==> src/rtl/ula_seq_cascata.sv <==
`default_nettype none
// ============================================================================
//  Module      : ula_seq_cascata
//  Description : Sequential driver for a shared 4-bit carry-lookahead ULA.
//                Latches wide operands, feeds them to the ULA one nibble per
//                cycle (LSB first), chains the ULA carry back into the next
//                nibble, assembles the wide result and accumulates the group
//                propagate/generate flags.
//  Revision    : 1.0 - initial release
// ============================================================================
module ula_seq_cascata #(
    parameter int NIBBLES = 4                 // 4-bit slices per operation, 2..16
) (
    input  logic                   clk,
    input  logic                   rst_n,
    input  logic                   start,
    input  logic [4*NIBBLES-1:0]   A,
    input  logic [4*NIBBLES-1:0]   B,
    input  logic [2:0]             seletor,
    input  logic                   carry_in,
    output logic                   busy,
    output logic                   done,
    output logic [4*NIBBLES-1:0]   resultado,
    output logic                   carry_out,
    output logic                   propagado,
    output logic                   gerado,
    output logic [3:0]             ula_A,
    output logic [3:0]             ula_B,
    output logic [2:0]             ula_seletor,
    output logic                   ula_carry_in,
    input  logic [3:0]             ula_resultado,
    input  logic                   ula_carry_out,
    input  logic                   ula_propagado,
    input  logic                   ula_gerado
);

    localparam int W   = 4 * NIBBLES;
    localparam int K_W = $clog2(NIBBLES);

    // Controller states
    localparam logic [0:0] c_ocioso = 1'b0;
    localparam logic [0:0] c_exec   = 1'b1;

    // Only the add operation uses the carry chain and the group flags
    localparam logic [2:0]     c_sel_soma = 3'b100;
    localparam logic [K_W-1:0] c_k_ultimo = K_W'(NIBBLES - 1);

    // ------------------------------------------------------------------------
    // State and operand registers
    // ------------------------------------------------------------------------
    logic [0:0]     r_estado;
    logic [K_W-1:0] r_k;
    logic           r_done;
    logic [W-1:0]   r_a_lat;
    logic [W-1:0]   r_b_lat;
    logic [2:0]     r_sel_lat;
    logic           r_cin_lat;
    logic           r_carry_ant;     // ULA carry out captured at the previous nibble
    logic           r_carry_out;
    logic           r_prop;
    logic           r_ger;
    logic [3:0]     r_nib [NIBBLES];

    logic           w_exec;
    logic           w_aceita;
    logic           w_soma;
    logic           w_ultimo;
    logic [3:0]     w_a_nib [NIBBLES];
    logic [3:0]     w_b_nib [NIBBLES];

    assign w_exec   = (r_estado == c_exec);
    // A start is only honoured while idle, which includes the done cycle
    assign w_aceita = (r_estado == c_ocioso) && start;
    assign w_soma   = (r_sel_lat == c_sel_soma);
    assign w_ultimo = (r_k == c_k_ultimo);

    // ------------------------------------------------------------------------
    // Nibble views of the latched operands
    // ------------------------------------------------------------------------
    generate
        for (genvar i = 0; i < NIBBLES; i++) begin : g_fatia
            assign w_a_nib[i] = r_a_lat[4*i +: 4];
            assign w_b_nib[i] = r_b_lat[4*i +: 4];
        end
    endgenerate

    // Sequencer: idle until a start, then walk k over every nibble once
    always_ff @(posedge clk) begin
        if (!rst_n) begin
            r_estado <= c_ocioso;
            r_k      <= '0;
            r_done   <= 1'b0;
        end else begin
            r_done <= 1'b0;
            case (r_estado)
                c_ocioso: begin
                    if (start) begin
                        r_estado <= c_exec;
                        r_k      <= '0;
                    end
                end
                c_exec: begin
                    if (w_ultimo) begin
                        r_estado <= c_ocioso;
                        r_k      <= '0;
                        r_done   <= 1'b1;
                    end else begin
                        r_k <= r_k + K_W'(1);
                    end
                end
                default: begin
                    r_estado <= c_ocioso;
                    r_k      <= '0;
                end
            endcase
        end
    end

    // Operand capture on an accepted start; starts while busy leave these alone
    always_ff @(posedge clk) begin
        if (!rst_n) begin
            r_a_lat   <= '0;
            r_b_lat   <= '0;
            r_sel_lat <= 3'b000;
            r_cin_lat <= 1'b0;
        end else if (w_aceita) begin
            r_a_lat   <= A;
            r_b_lat   <= B;
            r_sel_lat <= seletor;
            r_cin_lat <= carry_in;
        end
    end

    // Carry chain register: ULA carry of nibble k feeds nibble k+1
    always_ff @(posedge clk) begin
        if (!rst_n) begin
            r_carry_ant <= 1'b0;
        end else if (w_aceita) begin
            r_carry_ant <= 1'b0;
        end else if (w_exec) begin
            r_carry_ant <= ula_carry_out;
        end
    end

    // Group flag accumulation and final carry, add operation only
    always_ff @(posedge clk) begin
        if (!rst_n) begin
            r_carry_out <= 1'b0;
            r_prop      <= 1'b0;
            r_ger       <= 1'b0;
        end else if (w_aceita) begin
            r_carry_out <= 1'b0;
            r_prop      <= 1'b0;
            r_ger       <= 1'b0;
        end else if (w_exec && w_soma) begin
            // Propagate is a running AND; nibble 0 seeds it
            r_prop <= (r_k == '0) ? ula_propagado : (r_prop & ula_propagado);
            // Generate ripples LSB to MSB through the nibble propagates
            r_ger  <= ula_gerado | (ula_propagado & r_ger);
            if (w_ultimo) begin
                r_carry_out <= ula_carry_out;
            end
        end
    end

    // ------------------------------------------------------------------------
    // Result nibbles: each slice clears on start and captures on its own k
    // ------------------------------------------------------------------------
    generate
        for (genvar i = 0; i < NIBBLES; i++) begin : g_resultado
            // Capture the ULA result while the sequencer points at this slice
            always_ff @(posedge clk) begin
                if (!rst_n) begin
                    r_nib[i] <= 4'h0;
                end else if (w_aceita) begin
                    r_nib[i] <= 4'h0;
                end else if (w_exec && (r_k == K_W'(i))) begin
                    r_nib[i] <= ula_resultado;
                end
            end
            assign resultado[4*i +: 4] = r_nib[i];
        end
    endgenerate

    // ULA drive: current nibble and chained carry while executing, zero otherwise
    always_comb begin
        ula_A        = 4'h0;
        ula_B        = 4'h0;
        ula_carry_in = 1'b0;
        if (w_exec) begin
            ula_A        = w_a_nib[r_k];
            ula_B        = w_b_nib[r_k];
            ula_carry_in = w_soma & ((r_k == '0) ? r_cin_lat : r_carry_ant);
        end
    end

    assign ula_seletor = r_sel_lat;
    assign busy        = w_exec;
    assign done        = r_done;
    assign carry_out   = r_carry_out;
    assign propagado   = r_prop;
    assign gerado      = r_ger;

endmodule
`default_nettype wire

==> config.mk <==
export PLATFORM = ihp-sg13g2
export DESIGN_NAME = ula_seq_cascata
export DESIGN_NICKNAME = d
export VERILOG_FILES = /design/src/rtl/ula_seq_cascata.sv
export SDC_FILE = /design/constraint.sdc
export NUM_CORES = 1
export LEC_CHECK = 0
export BUFFER_PORTS_ARGS = -buffer_cell sg13g2_buf_2
export CAP_MARGIN = 5
export CORE_ASPECT_RATIO = 1.2
export CORE_MARGIN = 30
export CORE_UTILIZATION = 54
export DETAILED_ROUTE_END_ITERATION = 8
export PLACE_DENSITY = 0.8
export SYNTH_ARGS = -nofsm -noshare
export SYNTH_HDL_FRONTEND = slang
export SYNTH_SLANG_ARGS = --single-unit
==> constraint.sdc <==
create_clock -name clk -period 0.86 [get_ports clk]
set_input_delay 0.086 -clock clk [delete_from_list [all_inputs] [get_ports clk]]
set_output_delay 0.086 -clock clk [all_outputs]
set_load 0.1 [all_outputs]
==> results of run 1 <==
==> cells by family after synthesis <==
| logic type | share of synthesized area [%] |
|---|---|
| compound gates | 11.4 |
| xor+xnor | 0.276 |
| buf+inv | 5.80 |
| flops | 55.9 |
| mux | 5.80 |
| other cells | 0.138 |
| simple gates | 20.7 |
==> through the flow <==
step	hold WS (ps)	setup WS, ps	area (um^2)
after detailed placement	258	-60.1	6920
after CTS	39.5	-309	8480
after global placement	254	-42.5	6920
after floorplan	182	-221	5830
==> timing repair <==
action,CTS
hold buffers,43
gates resized for setup,38
setup buffers,12
pin swaps,19
endpoints found under the hold margin,48
setup endpoints to repair,45
==> reports/qor.txt, run 1 <==
Synth top area share: 55.9%
Yosys warning count: 1
Initial Utilization: 55.3%
Placed cells: 443
Worst_ep grt: ula_B[2]
Average size of a mapped cell: 18.3 um^2
IO Port Bufs: 78
Ranking of synthesized cells by area: dfrbpq_1 (56%), a21oi_1 (7.4%), nand2b_1 (6.4%), nand2_1 (6.1%), mux4_1 (5.8%)
Largest net degree at the start of global routing: 17
Primary FF master, synth: dfrbpq_1
Yosys cell types: 26
TritonCTS sink count: 60
Most frequent cell after synthesis: dfrbpq_1
Seq cells post-synth: 60
Sequential area share after synthesis: 55.9%
Placer Congestion: 0.512
# H-tree levels: 4
Initial antenna violation count: 0
Post-synth top cells: dfrbpq_1 (60), nand2_1 (44), a21oi_1 (43), nand2b_1 (37), and2_1 (16)
Worst-path endpoint category: primary output
Yosys top cell by area: dfrbpq_1
Clk buf depth: 2
Row Count: 28
Die Y-Extent: 168 um
Root Driver: buf_4
Last stage reached: global routing
Synth Cell Area: 5260 um^2
Log Error: [ERROR DPL-0033] detailed placement checks failed during check placement.
Mapped Cells: 288
Hpwl dp: 8830 um
IO Pins: 79
CTS Buf Count: 17
Die width: 150 um
Status: did not finish
==> run 2, diff against run 1 <==
--- a/config.mk
+++ b/config.mk
@@ -7,11 +7,10 @@
 export LEC_CHECK = 0
 export BUFFER_PORTS_ARGS = -buffer_cell sg13g2_buf_2
 export CAP_MARGIN = 5
-export CORE_ASPECT_RATIO = 1.2
 export CORE_MARGIN = 30
-export CORE_UTILIZATION = 54
+export CORE_UTILIZATION = 40
 export DETAILED_ROUTE_END_ITERATION = 8
-export PLACE_DENSITY = 0.8
+export PLACE_DENSITY_LB_ADDON = 0.15
 export SYNTH_ARGS = -nofsm -noshare
 export SYNTH_HDL_FRONTEND = slang
 export SYNTH_SLANG_ARGS = --single-unit
==> run 2 against run 1 <==
Against the previous run:
- the flow now finishes, with violations (max-fanout violations, negative setup slack)
- synthesized cell count unchanged
- synthesized area unchanged
==> reports/qor.txt, run 2 <==
Final Worst Setup Slack: -279 ps
Area after DPL: 6990 um^2
Die area: 30,500 um^2
Synth top area share: 55.9%
Max-fanout violation count: 1
Initial antenna violation count: 0
Sw frac: 18.2%
Cell Int Power: 0.00612 W
Iter 0 DRT Violations: 85
Logic pwr share: 14.8%
GRT Overall Usage: 5.70%
Number of diodes: 0
Average size of a mapped cell: 18.3 um^2
Worst hold endpoint: r_carry_ant$_SDFFE_PP0P_
Place WS: -23.8 ps
Yosys top cell by area: dfrbpq_1
CP max FO: 7
Core area: 13,000 um^2
IO Port Bufs: 78
Share of layout cells above drive strength 1: 40.2%
Nets@finish: 578
CTS tree: built
Fin. Hold Viols: 0
Fin cells: 545
Final design utilization: 72.0%
Mapped Cells: 288
CTS Buf Count: 17
CP startpoint kind: register
Hpwl dp: 8830 um
Die width: 175 um
Reg2Reg Depth: 7
Seq cells post-synth: 60
Biggest regs: r_a_lat: 16 flops, r_b_lat: 16 flops, r_nib: 16 flops
HP Class: input port to register
Worst Setup Path Type: register to primary output
Row Count: 30
Failing checks: max-fanout violations, negative setup slack
Final instance area: 9330 um^2
Most frequent cells in the layout: tiehi (60), buf_2 (57), dfrbpq_1 (54)
Clock Latency Late Sink: 330 ps
Antenna viol nets, final: 0
Synth Cell Area: 5260 um^2
Yosys cell types: 26
Final period util: 132%
Clk slew on worst S/H paths: 30 ps
DRC Markers: 0
Sequential area share after synthesis: 55.9%
Root Driver: buf_4
Most common cell after layout, fill and taps aside: tiehi
P_leak: 325 nW
HP Start: rst_n
Placer Congestion: 0.514
Fmax: 878 MHz
Detailed Routing Iterations Pass 1: 4
Placed cells: 443
Endpoints failing setup: 66
Most frequent cell after synthesis: dfrbpq_1
Worst Skew: 8.07 ps
Max Cap Viol: 0
Worst EP arrival: 1050 ps
Max Slew Vio Count: 0
Reg2reg setup slack: -120 ps
Ranking of synthesized cells by area: dfrbpq_1 (56%), a21oi_1 (7.4%), nand2b_1 (6.4%), nand2_1 (6.1%), mux4_1 (5.8%)
Gr ovfl total: 0
DR WL Metal4: 212 um
Vias: 2,666
Slew @ Worst Pin: 216 ps
RR Startpoint: r_k[0]$_SDFFE_PN0P_
Crit path capture type: primary output
RSZ-0062 raised after global routing: yes
Primary FF master, synth: dfrbpq_1
DRT Wirelength: 12,600 um
Hold path depth: 4
Critical path required time: 770 ps
TritonCTS sink count: 60
Metal3 Routed Length: 5290 um
Switching power: 0.00137 W
Vias in the first global route: 2,841
Vias/cell: 4.89
R2R Path End: r_nib[2][0]$_SDFFCE_PN0P_
Die Y-Extent: 175 um
Global-route wire length before repair: 19,100 um
Final Critical Period: 1140 ps
Max-slew headroom: 91.4%
Clk buf depth: 2
N_taps: 0
# H-tree levels: 4
Largest net degree at the start of global routing: 17
Metal2 Routed Length: 7100 um
Status: finished, violations left
Yosys warning count: 1
Seq pwr share: 53.0%
DR WL/cell: 23.1 um
Clock power share: 32.2%
Synth-to-Final Area Change: 77.4%
Peak supply drop: 11,600 uV
IO Pins: 79
Initial Utilization: 40.6%
Post-synth top cells: dfrbpq_1 (60), nand2_1 (44), a21oi_1 (43), nand2b_1 (37), and2_1 (16)
Power Dens Cells: 803 nW/um^2
## run 2: cell counts after synthesis
Identical to the previous run, type by type.
## run 2: per-layer routing
metal / global-route usage, % / share of wire, %
Metal2: 14.4 / 56
Metal3: 8.92 / 42
Metal4: 0.0723 / 1.7
Metal5: 0 / 0
## run 2: per-stage QoR
step	power (W)	TNS (ps)	hold slack, ps
5_1_grt	0.00775	-8190	41.1
6_report	0.00748	-4820	63.0
3_3_place_gp	0.00471	0	256
4_1_cts	0.00737	-4350	7.53
3_5_place_dp	0.00472	-84.4	262
2_1_floorplan	0.00448	-5760	182
## run 2: worst max path at each step
stage / start / endpoint / slack, ps
6_report: r_k[0]$_SDFFE_PN0P_ / ula_B[2] / -280
5_1_grt: r_k[0]$_SDFFE_PN0P_ / ula_B[2] / -340
4_1_cts: r_k[0]$_SDFFE_PN0P_ / ula_B[2] / -310
3_5_place_dp: r_k[0]$_SDFFE_PN0P_ / r_nib[1][3]$_SDFFCE_PN0P_ / -20
3_3_place_gp: busy$_SDFF_PN0_ / ula_carry_in / 3
2_1_floorplan: busy$_SDFF_PN0_ / ula_carry_in / -220
## run 2: cell type report
| class | instances | area [um^2] |
|---|---|---|
| sequential | 60 | 2950 |
| multi-input combinational | 198 | 2270 |
| clock buffer | 28 | 472 |
| inverter | 10 | 56.2 |
| clock inverter | 4 | 21.8 |
| fill | 578 | 3630 |
| tie | 60 | 435 |
| timing repair buffer | 185 | 3120 |
## run 2: cell families after synthesis
logic type | after synthesis | synth area share (%)
AOI/OAI and AO/OA | 63 | 11.4
xor gates and xnor gates | 1 | 0.276
buffers and inverters | 29 | 5.80
DFF | 60 | 55.9
muxes | 8 | 5.80
other | 1 | 0.138
and+or+nand+nor | 126 | 20.7
## run 2: timing repair
action,in CTS,in global routing
endpoints found under the setup margin,23,90
setup buffers,14,15
gates cloned,0,0
endpoints found under the hold margin,53,1
resized for setup,41,95
pin swaps,31,35
hold buffers,44,1
## run 2: power groups by stage
stage	clock [W]	combinational, W	sequential, W
after global placement	0	0.000715	0.00400
after floorplan	0	0.000408	0.00407
final	0.00241	0.00111	0.00396
after detailed placement	0	0.000717	0.00400
after CTS	0.00246	0.000951	0.00396
after global routing	0.00260	0.00118	0.00397
## run 2: worst max-delay path: stages, from the launching register on
cell,delay (ps)
dfrbpq_2,200
buf_8,100
mux4_1,220
and2_2,110
buf_16,90
Note: power is estimated with default switching activity, not from simulation.
==> run 3, diff against run 2 <==
==> constraint.sdc (replaced) <==
create_clock -name clk -period 0.86 [get_ports clk]
set_input_delay 0.043 -clock clk [delete_from_list [all_inputs] [get_ports clk]]
set_output_delay 0.043 -clock clk [all_outputs]
set_load 0.1 [all_outputs]
==> run 3 against run 2 <==
Against the previous run:
- final area is 5.8% lower
- largest power group unchanged
- die area is the same
- power is 2.0% lower
- the run still ends with max-fanout violations, negative setup slack unresolved
- clock power barely moved
- sequential power about the same
- routed wire length down 2.0%
- core utilization down 4.2 points
- sequential share of layout area is 1.9 points higher
- cell count is 1.7% lower
- critical path type unchanged
- worst setup slack better by 27 ps
==> reports/qor.txt, run 3 (same netlist as run 2, synthesis figures left out) <==
Endpoints failing setup: 53
IO Pins: 79
Status: finished, violations left
Iter 0 DRT Violations: 108
Root Driver: buf_4
Setup_tns: -5480 ps
P_leak: 347 nW
Fin. Hold Viols: 0
Peak supply drop: 11,800 uV
Global-route wire length before repair: 18,700 um
Slew @ Worst Pin: 222 ps
Worst Setup Path Type: register to primary output
Vias: 2,606
Number of diodes: 0
CP max FO: 7
Synth-to-Final Area Change: 67.1%
Metal3 Routed Length: 5180 um
Row Count: 30
Die width: 175 um
DRT Wirelength: 12,300 um
Power Dens Cells: 835 nW/um^2
Detailed Routing Iterations Pass 1: 4
TritonCTS sink count: 60
Final Worst Setup Slack: -252 ps
DRC Markers: 0
Area after DPL: 6900 um^2
# fillers: 607
Max Slew Vio Count: 0
Place WS: -23.6 ps
Clk buf depth: 2
Largest net degree at the start of global routing: 17
Metal2 Routed Length: 7130 um
CP startpoint kind: register
Vias/cell: 4.86
Most common cell after layout, fill and taps aside: buf_2
Placer Congestion: 0.516
DR WL/cell: 23.0 um
CP most frequent cell: buf_16
Final instance area: 8790 um^2
Critical path, cell by cell: buf_16 -> mux4_1 -> and2_2 -> buf_16
Failing checks: max-fanout violations, negative setup slack
Hold WS: 23.6 ps
Final Critical Period: 1110 ps
Clk slew on worst S/H paths: 30 ps
Biggest regs: r_a_lat: 16 flops, r_b_lat: 16 flops, r_nib: 16 flops
HP Class: input port to register
Worst EP arrival: 1070 ps
Clock Latency Late Sink: 330 ps
Vias in the first global route: 2,841
Die area: 30,500 um^2
CP peak stage delay: 220 ps
Die Y-Extent: 175 um
Nets@finish: 572
CTS Buf Count: 17
Core area: 13,000 um^2
Hpwl dp: 8890 um
Antenna viol nets, final: 0
Initial Utilization: 40.6%
N_taps: 0
Critical path required time: 820 ps
RSZ-0062 raised after global routing: yes
Share of layout cells above drive strength 1: 33.4%
CTS tree: built
Initial antenna violation count: 0
Most frequent cells in the layout: buf_2 (75), tiehi (60), dfrbpq_1 (54)
Crit path capture type: primary output
GRT Overall Usage: 5.55%
Max-slew headroom: 91.1%
Slowest CP cell: dfrbpq_2
DR WL Metal4: 44 um
Worst Skew: 3.26 ps
Max-fanout violation count: 1
IO Port Bufs: 78
Final period util: 129%
Max Cap Viol: 0
Gr ovfl total: 0
Fmax: 899 MHz
# H-tree levels: 4
run 3: cell count changes in the layout (fill, tap and decap cells not counted), sizes merged:
cell,delta
buf,-10
dlygate4sd3,+1
run 3: report_power, final:
| group | switching [W] | total, W | internal [W] |
|---|---|---|---|
| Sequential | 0.0000431 | 0.00396 | 0.00392 |
| Clock | 0.000857 | 0.00238 | 0.00152 |
| Combinational | 0.000433 | 0.000995 | 0.000561 |
run 3: area by class of cell:
type | count | area, um^2 | share of cell area (%)
sequential | 60 | 2950 | 33.6
clock buffer | 25 | 450 | 5.12
clock inverter | 4 | 21.8 | 0.248
tie | 60 | 435 | 4.96
timing repair buffer | 179 | 2730 | 31.1
inverter | 10 | 54.4 | 0.620
multi-input combinational | 198 | 2140 | 24.4
run 3: layer usage:
layer | share of wire, % | global-route usage, %
Metal5 | 0 | 0
Metal4 | 0.36 | 0.0289
Metal2 | 58 | 14.1
Metal3 | 42 | 8.68
run 3: final timing paths:
| kind | endpoint | cells after the start | slack, ps | start |
|---|---|---|---|---|
| max | ula_A[3] | 4 | -250 | r_k[0]$_SDFFE_PN0P_ |
| min | r_nib[0][3]$_SDFFCE_PN0P_ | 4 | 20 | rst_n |
| max reg2reg | ula_seletor[0]$_SDFFE_PN0P_ | 7 | -130 | busy$_SDFF_PN0_ |
| min reg2reg | r_nib[0][3]$_SDFFCE_PN0P_ | 2 | 290 | r_nib[0][3]$_SDFFCE_PN0P_ |
run 3: through the flow:
step / total power (W) / util, % / cells
2_1_floorplan: 0.00448 / - / 347
3_3_place_gp: 0.00469 / 53.2 / 437
3_5_place_dp: 0.00470 / 53.2 / 437
4_1_cts: 0.00735 / 66.2 / 523
5_1_grt: 0.00757 / 67.8 / 536
6_report: 0.00733 / 67.8 / 536
run 3: repair_timing:
action / 4_1_cts / 5_1_grt
pin swaps: 17 / 8
setup buffers: 13 / 12
hold buffers: 44 / 2
gates cloned: 0 / 0
endpoints found under the hold margin: 59 / 1
endpoints found under the setup margin: 37 / 65
gates resized for setup: 46 / 18
run 3: worst max-delay path, delay by kind of cell, from the launching register on:
family,cells,cell delay (ps)
flops,1,220
mux,1,210
buf+inv,2,190
simple gates,1,110
==> run 4, diff against run 3 <==
--- a/config.mk
+++ b/config.mk
@@ -7,6 +7,7 @@
 export LEC_CHECK = 0
 export BUFFER_PORTS_ARGS = -buffer_cell sg13g2_buf_2
 export CAP_MARGIN = 5
+export CORE_ASPECT_RATIO = 1.4
 export CORE_MARGIN = 30
 export CORE_UTILIZATION = 40
 export DETAILED_ROUTE_END_ITERATION = 8
==> constraint.sdc (replaced) <==
create_clock -name clk -period 1.3 [get_ports clk]
set_input_delay 0.065 -clock clk [delete_from_list [all_inputs] [get_ports clk]]
set_output_delay 0.065 -clock clk [all_outputs]
set_load 0.1 [all_outputs]
==> run 4 against run 3 <==
Against the previous run:
- the flow finishes with violations (max-fanout violations)
- non-clock buffer count decreased by 26
- largest cell class unchanged
- final area decreased by 14%
- die area increased by 0.64%
- cell count decreased by 6.3%
- hold slack improved by 260 ps
- sequential share of layout area increased by 5.1 points
- clock power decreased by 39%
==> reports/qor.txt, run 4 (same netlist as run 2, synthesis figures left out) <==
Most frequent cells in the layout: buf_2 (72), tiehi (60), dfrbpq_1 (59)
Max-slew headroom: 87.7%
Max Slew Vio Count: 0
Iter 0 DRT Violations: 93
Row Count: 35
Vias: 2,496
Clk slew on worst S/H paths: 30 ps
Area of the multi-input gates: 2010 um^2
CP peak stage delay: 230 ps
Clk buf depth: 2
Detailed Routing Iterations Pass 1: 4
CP max FO: 8
Biggest regs: r_a_lat: 16 flops, r_b_lat: 16 flops, r_nib: 16 flops
CTS tree: built
Fin. Hold Viols: 0
CP startpoint kind: register
Clock Latency Late Sink: 330 ps
CTS Buf Count: 17
Vias in the first global route: 2,756
Worst Skew: 5.17 ps
# H-tree levels: 4
Worst EP arrival: 1130 ps
Gr ovfl total: 0
RSZ-0062 raised after global routing: no
# fillers: 696
Initial antenna violation count: 0
HP Class: input port to register
TritonCTS sink count: 60
Core area: 12,800 um^2
Placed cells: 434
Max Cap Viol: 0
Share of layout cells above drive strength 1: 22.1%
IO Pins: 79
Setup_tns: 0 ps
Peak supply drop: 9580 uV
Crit path capture type: primary output
Placer Congestion: 0.527
IO Port Bufs: 78
Critical path required time: 1240 ps
N_taps: 0
Endpoints failing setup: 0
DRC Markers: 0
P_leak: 372 nW
Vias/cell: 4.97
DR WL Metal4: 157 um
Metal2 Routed Length: 6360 um
Metal3 Routed Length: 4850 um
Antenna viol nets, final: 0
Nets@finish: 546
Initial Utilization: 41.2%
Global-route wire length before repair: 17,700 um
Die Y-Extent: 196 um
Slowest CP cell: dfrbpq_2
Final Critical Period: 1190 ps
Die width: 157 um
Sequential Area: 2940 um^2
Largest net degree at the start of global routing: 17
DR WL/cell: 22.7 um
GRT Overall Usage: 5.30%
Hpwl dp: 8960 um
DRT Wirelength: 11,400 um
Number of diodes: 0
Fin cells: 502
Final period util: 91.6%
Fmax: 840 MHz
Final design utilization: 59.5%
Root Driver: buf_4
Critical path, cell by cell: buf_8 -> mux4_1 -> and2_1 -> buf_4
Status: finished, violations left
Die area: 30,700 um^2
Power Dens Cells: 600 nW/um^2
Failing checks: max-fanout violations
Slew @ Worst Pin: 308 ps
Max-fanout violation count: 1
Most common cell after layout, fill and taps aside: buf_2
Worst Setup Path Type: register to primary output
Synth-to-Final Area Change: 44.5%
Pwr Total: 0.00456 W
## run 4: cell types whose count changed in the layout (fill, tap and decap cells not counted), sizes merged
| cell | previous run | this run |
|---|---|---|
| dlygate4sd3 | 46 | 45 |
| buf | 158 | 125 |
## run 4: layout make-up
cell class              instances  share of cell area [%]
flip-flops and latches         60                    38.7
repair buffers                153                    22.9
inverters                      10                   0.717
clock buffers                  17                    5.16
clock inverters                 4                   0.287
multi-input cells             198                    26.5
tie cells                      60                    5.73
## run 4: layer usage
metal	global-route usage [%]	vias up	share of wire, %
Metal1	-	1377	-
Metal2	13.3	1085	56
Metal3	8.24	32	43
Metal4	0.145	2	1.4
Metal5	0	-	0.16
## run 4: final timing paths
kind | from | end | slack [ps] | cells after the start
worst max-delay path | r_k[0]$_SDFFE_PN0P_ | ula_B[2] | 110 | 4
worst min-delay path | B[0] | r_b_lat[0]$_SDFFE_PN0P_ | 280 | 4
worst max register to register | busy$_SDFF_PN0_ | r_b_lat[15]$_SDFFE_PN0P_ | 180 | 5
worst min register to register | r_nib[0][1]$_SDFFCE_PN0P_ | r_nib[0][1]$_SDFFCE_PN0P_ | 290 | 2
## run 4: timing repair
action / CTS / global route
hold endpoints to repair: 60 / 0
hold buffers: 45 / 0
resized for setup: 8 / 6
setup buffers: 0 / 2
pin swaps: 0 / 1
endpoints found under the setup margin: 9 / 9
## run 4: power breakdown
part,switching (W),internal [W]
Clock,0.000519,0.000934
Sequential,0.0000297,0.00259
Combinational,0.000249,0.000237
## run 4: metrics by stage
stage	setup WS (ps)	hold slack, ps	cell area [um^2]
global route	16.6	248	7600
CTS	9.34	265	7550
floorplan	45.7	161	5690
detailed placement	183	240	6370
finish	110	283	7600
global placement	185	237	6370
## run 4: worst max-delay path, delay by kind of cell, from the launching register on
kind / cells / cell delay, ps
flip-flops: 1 / 230
buffers and inverters: 2 / 260
multiplexers: 1 / 220
AND/OR/NAND/NOR: 1 / 90
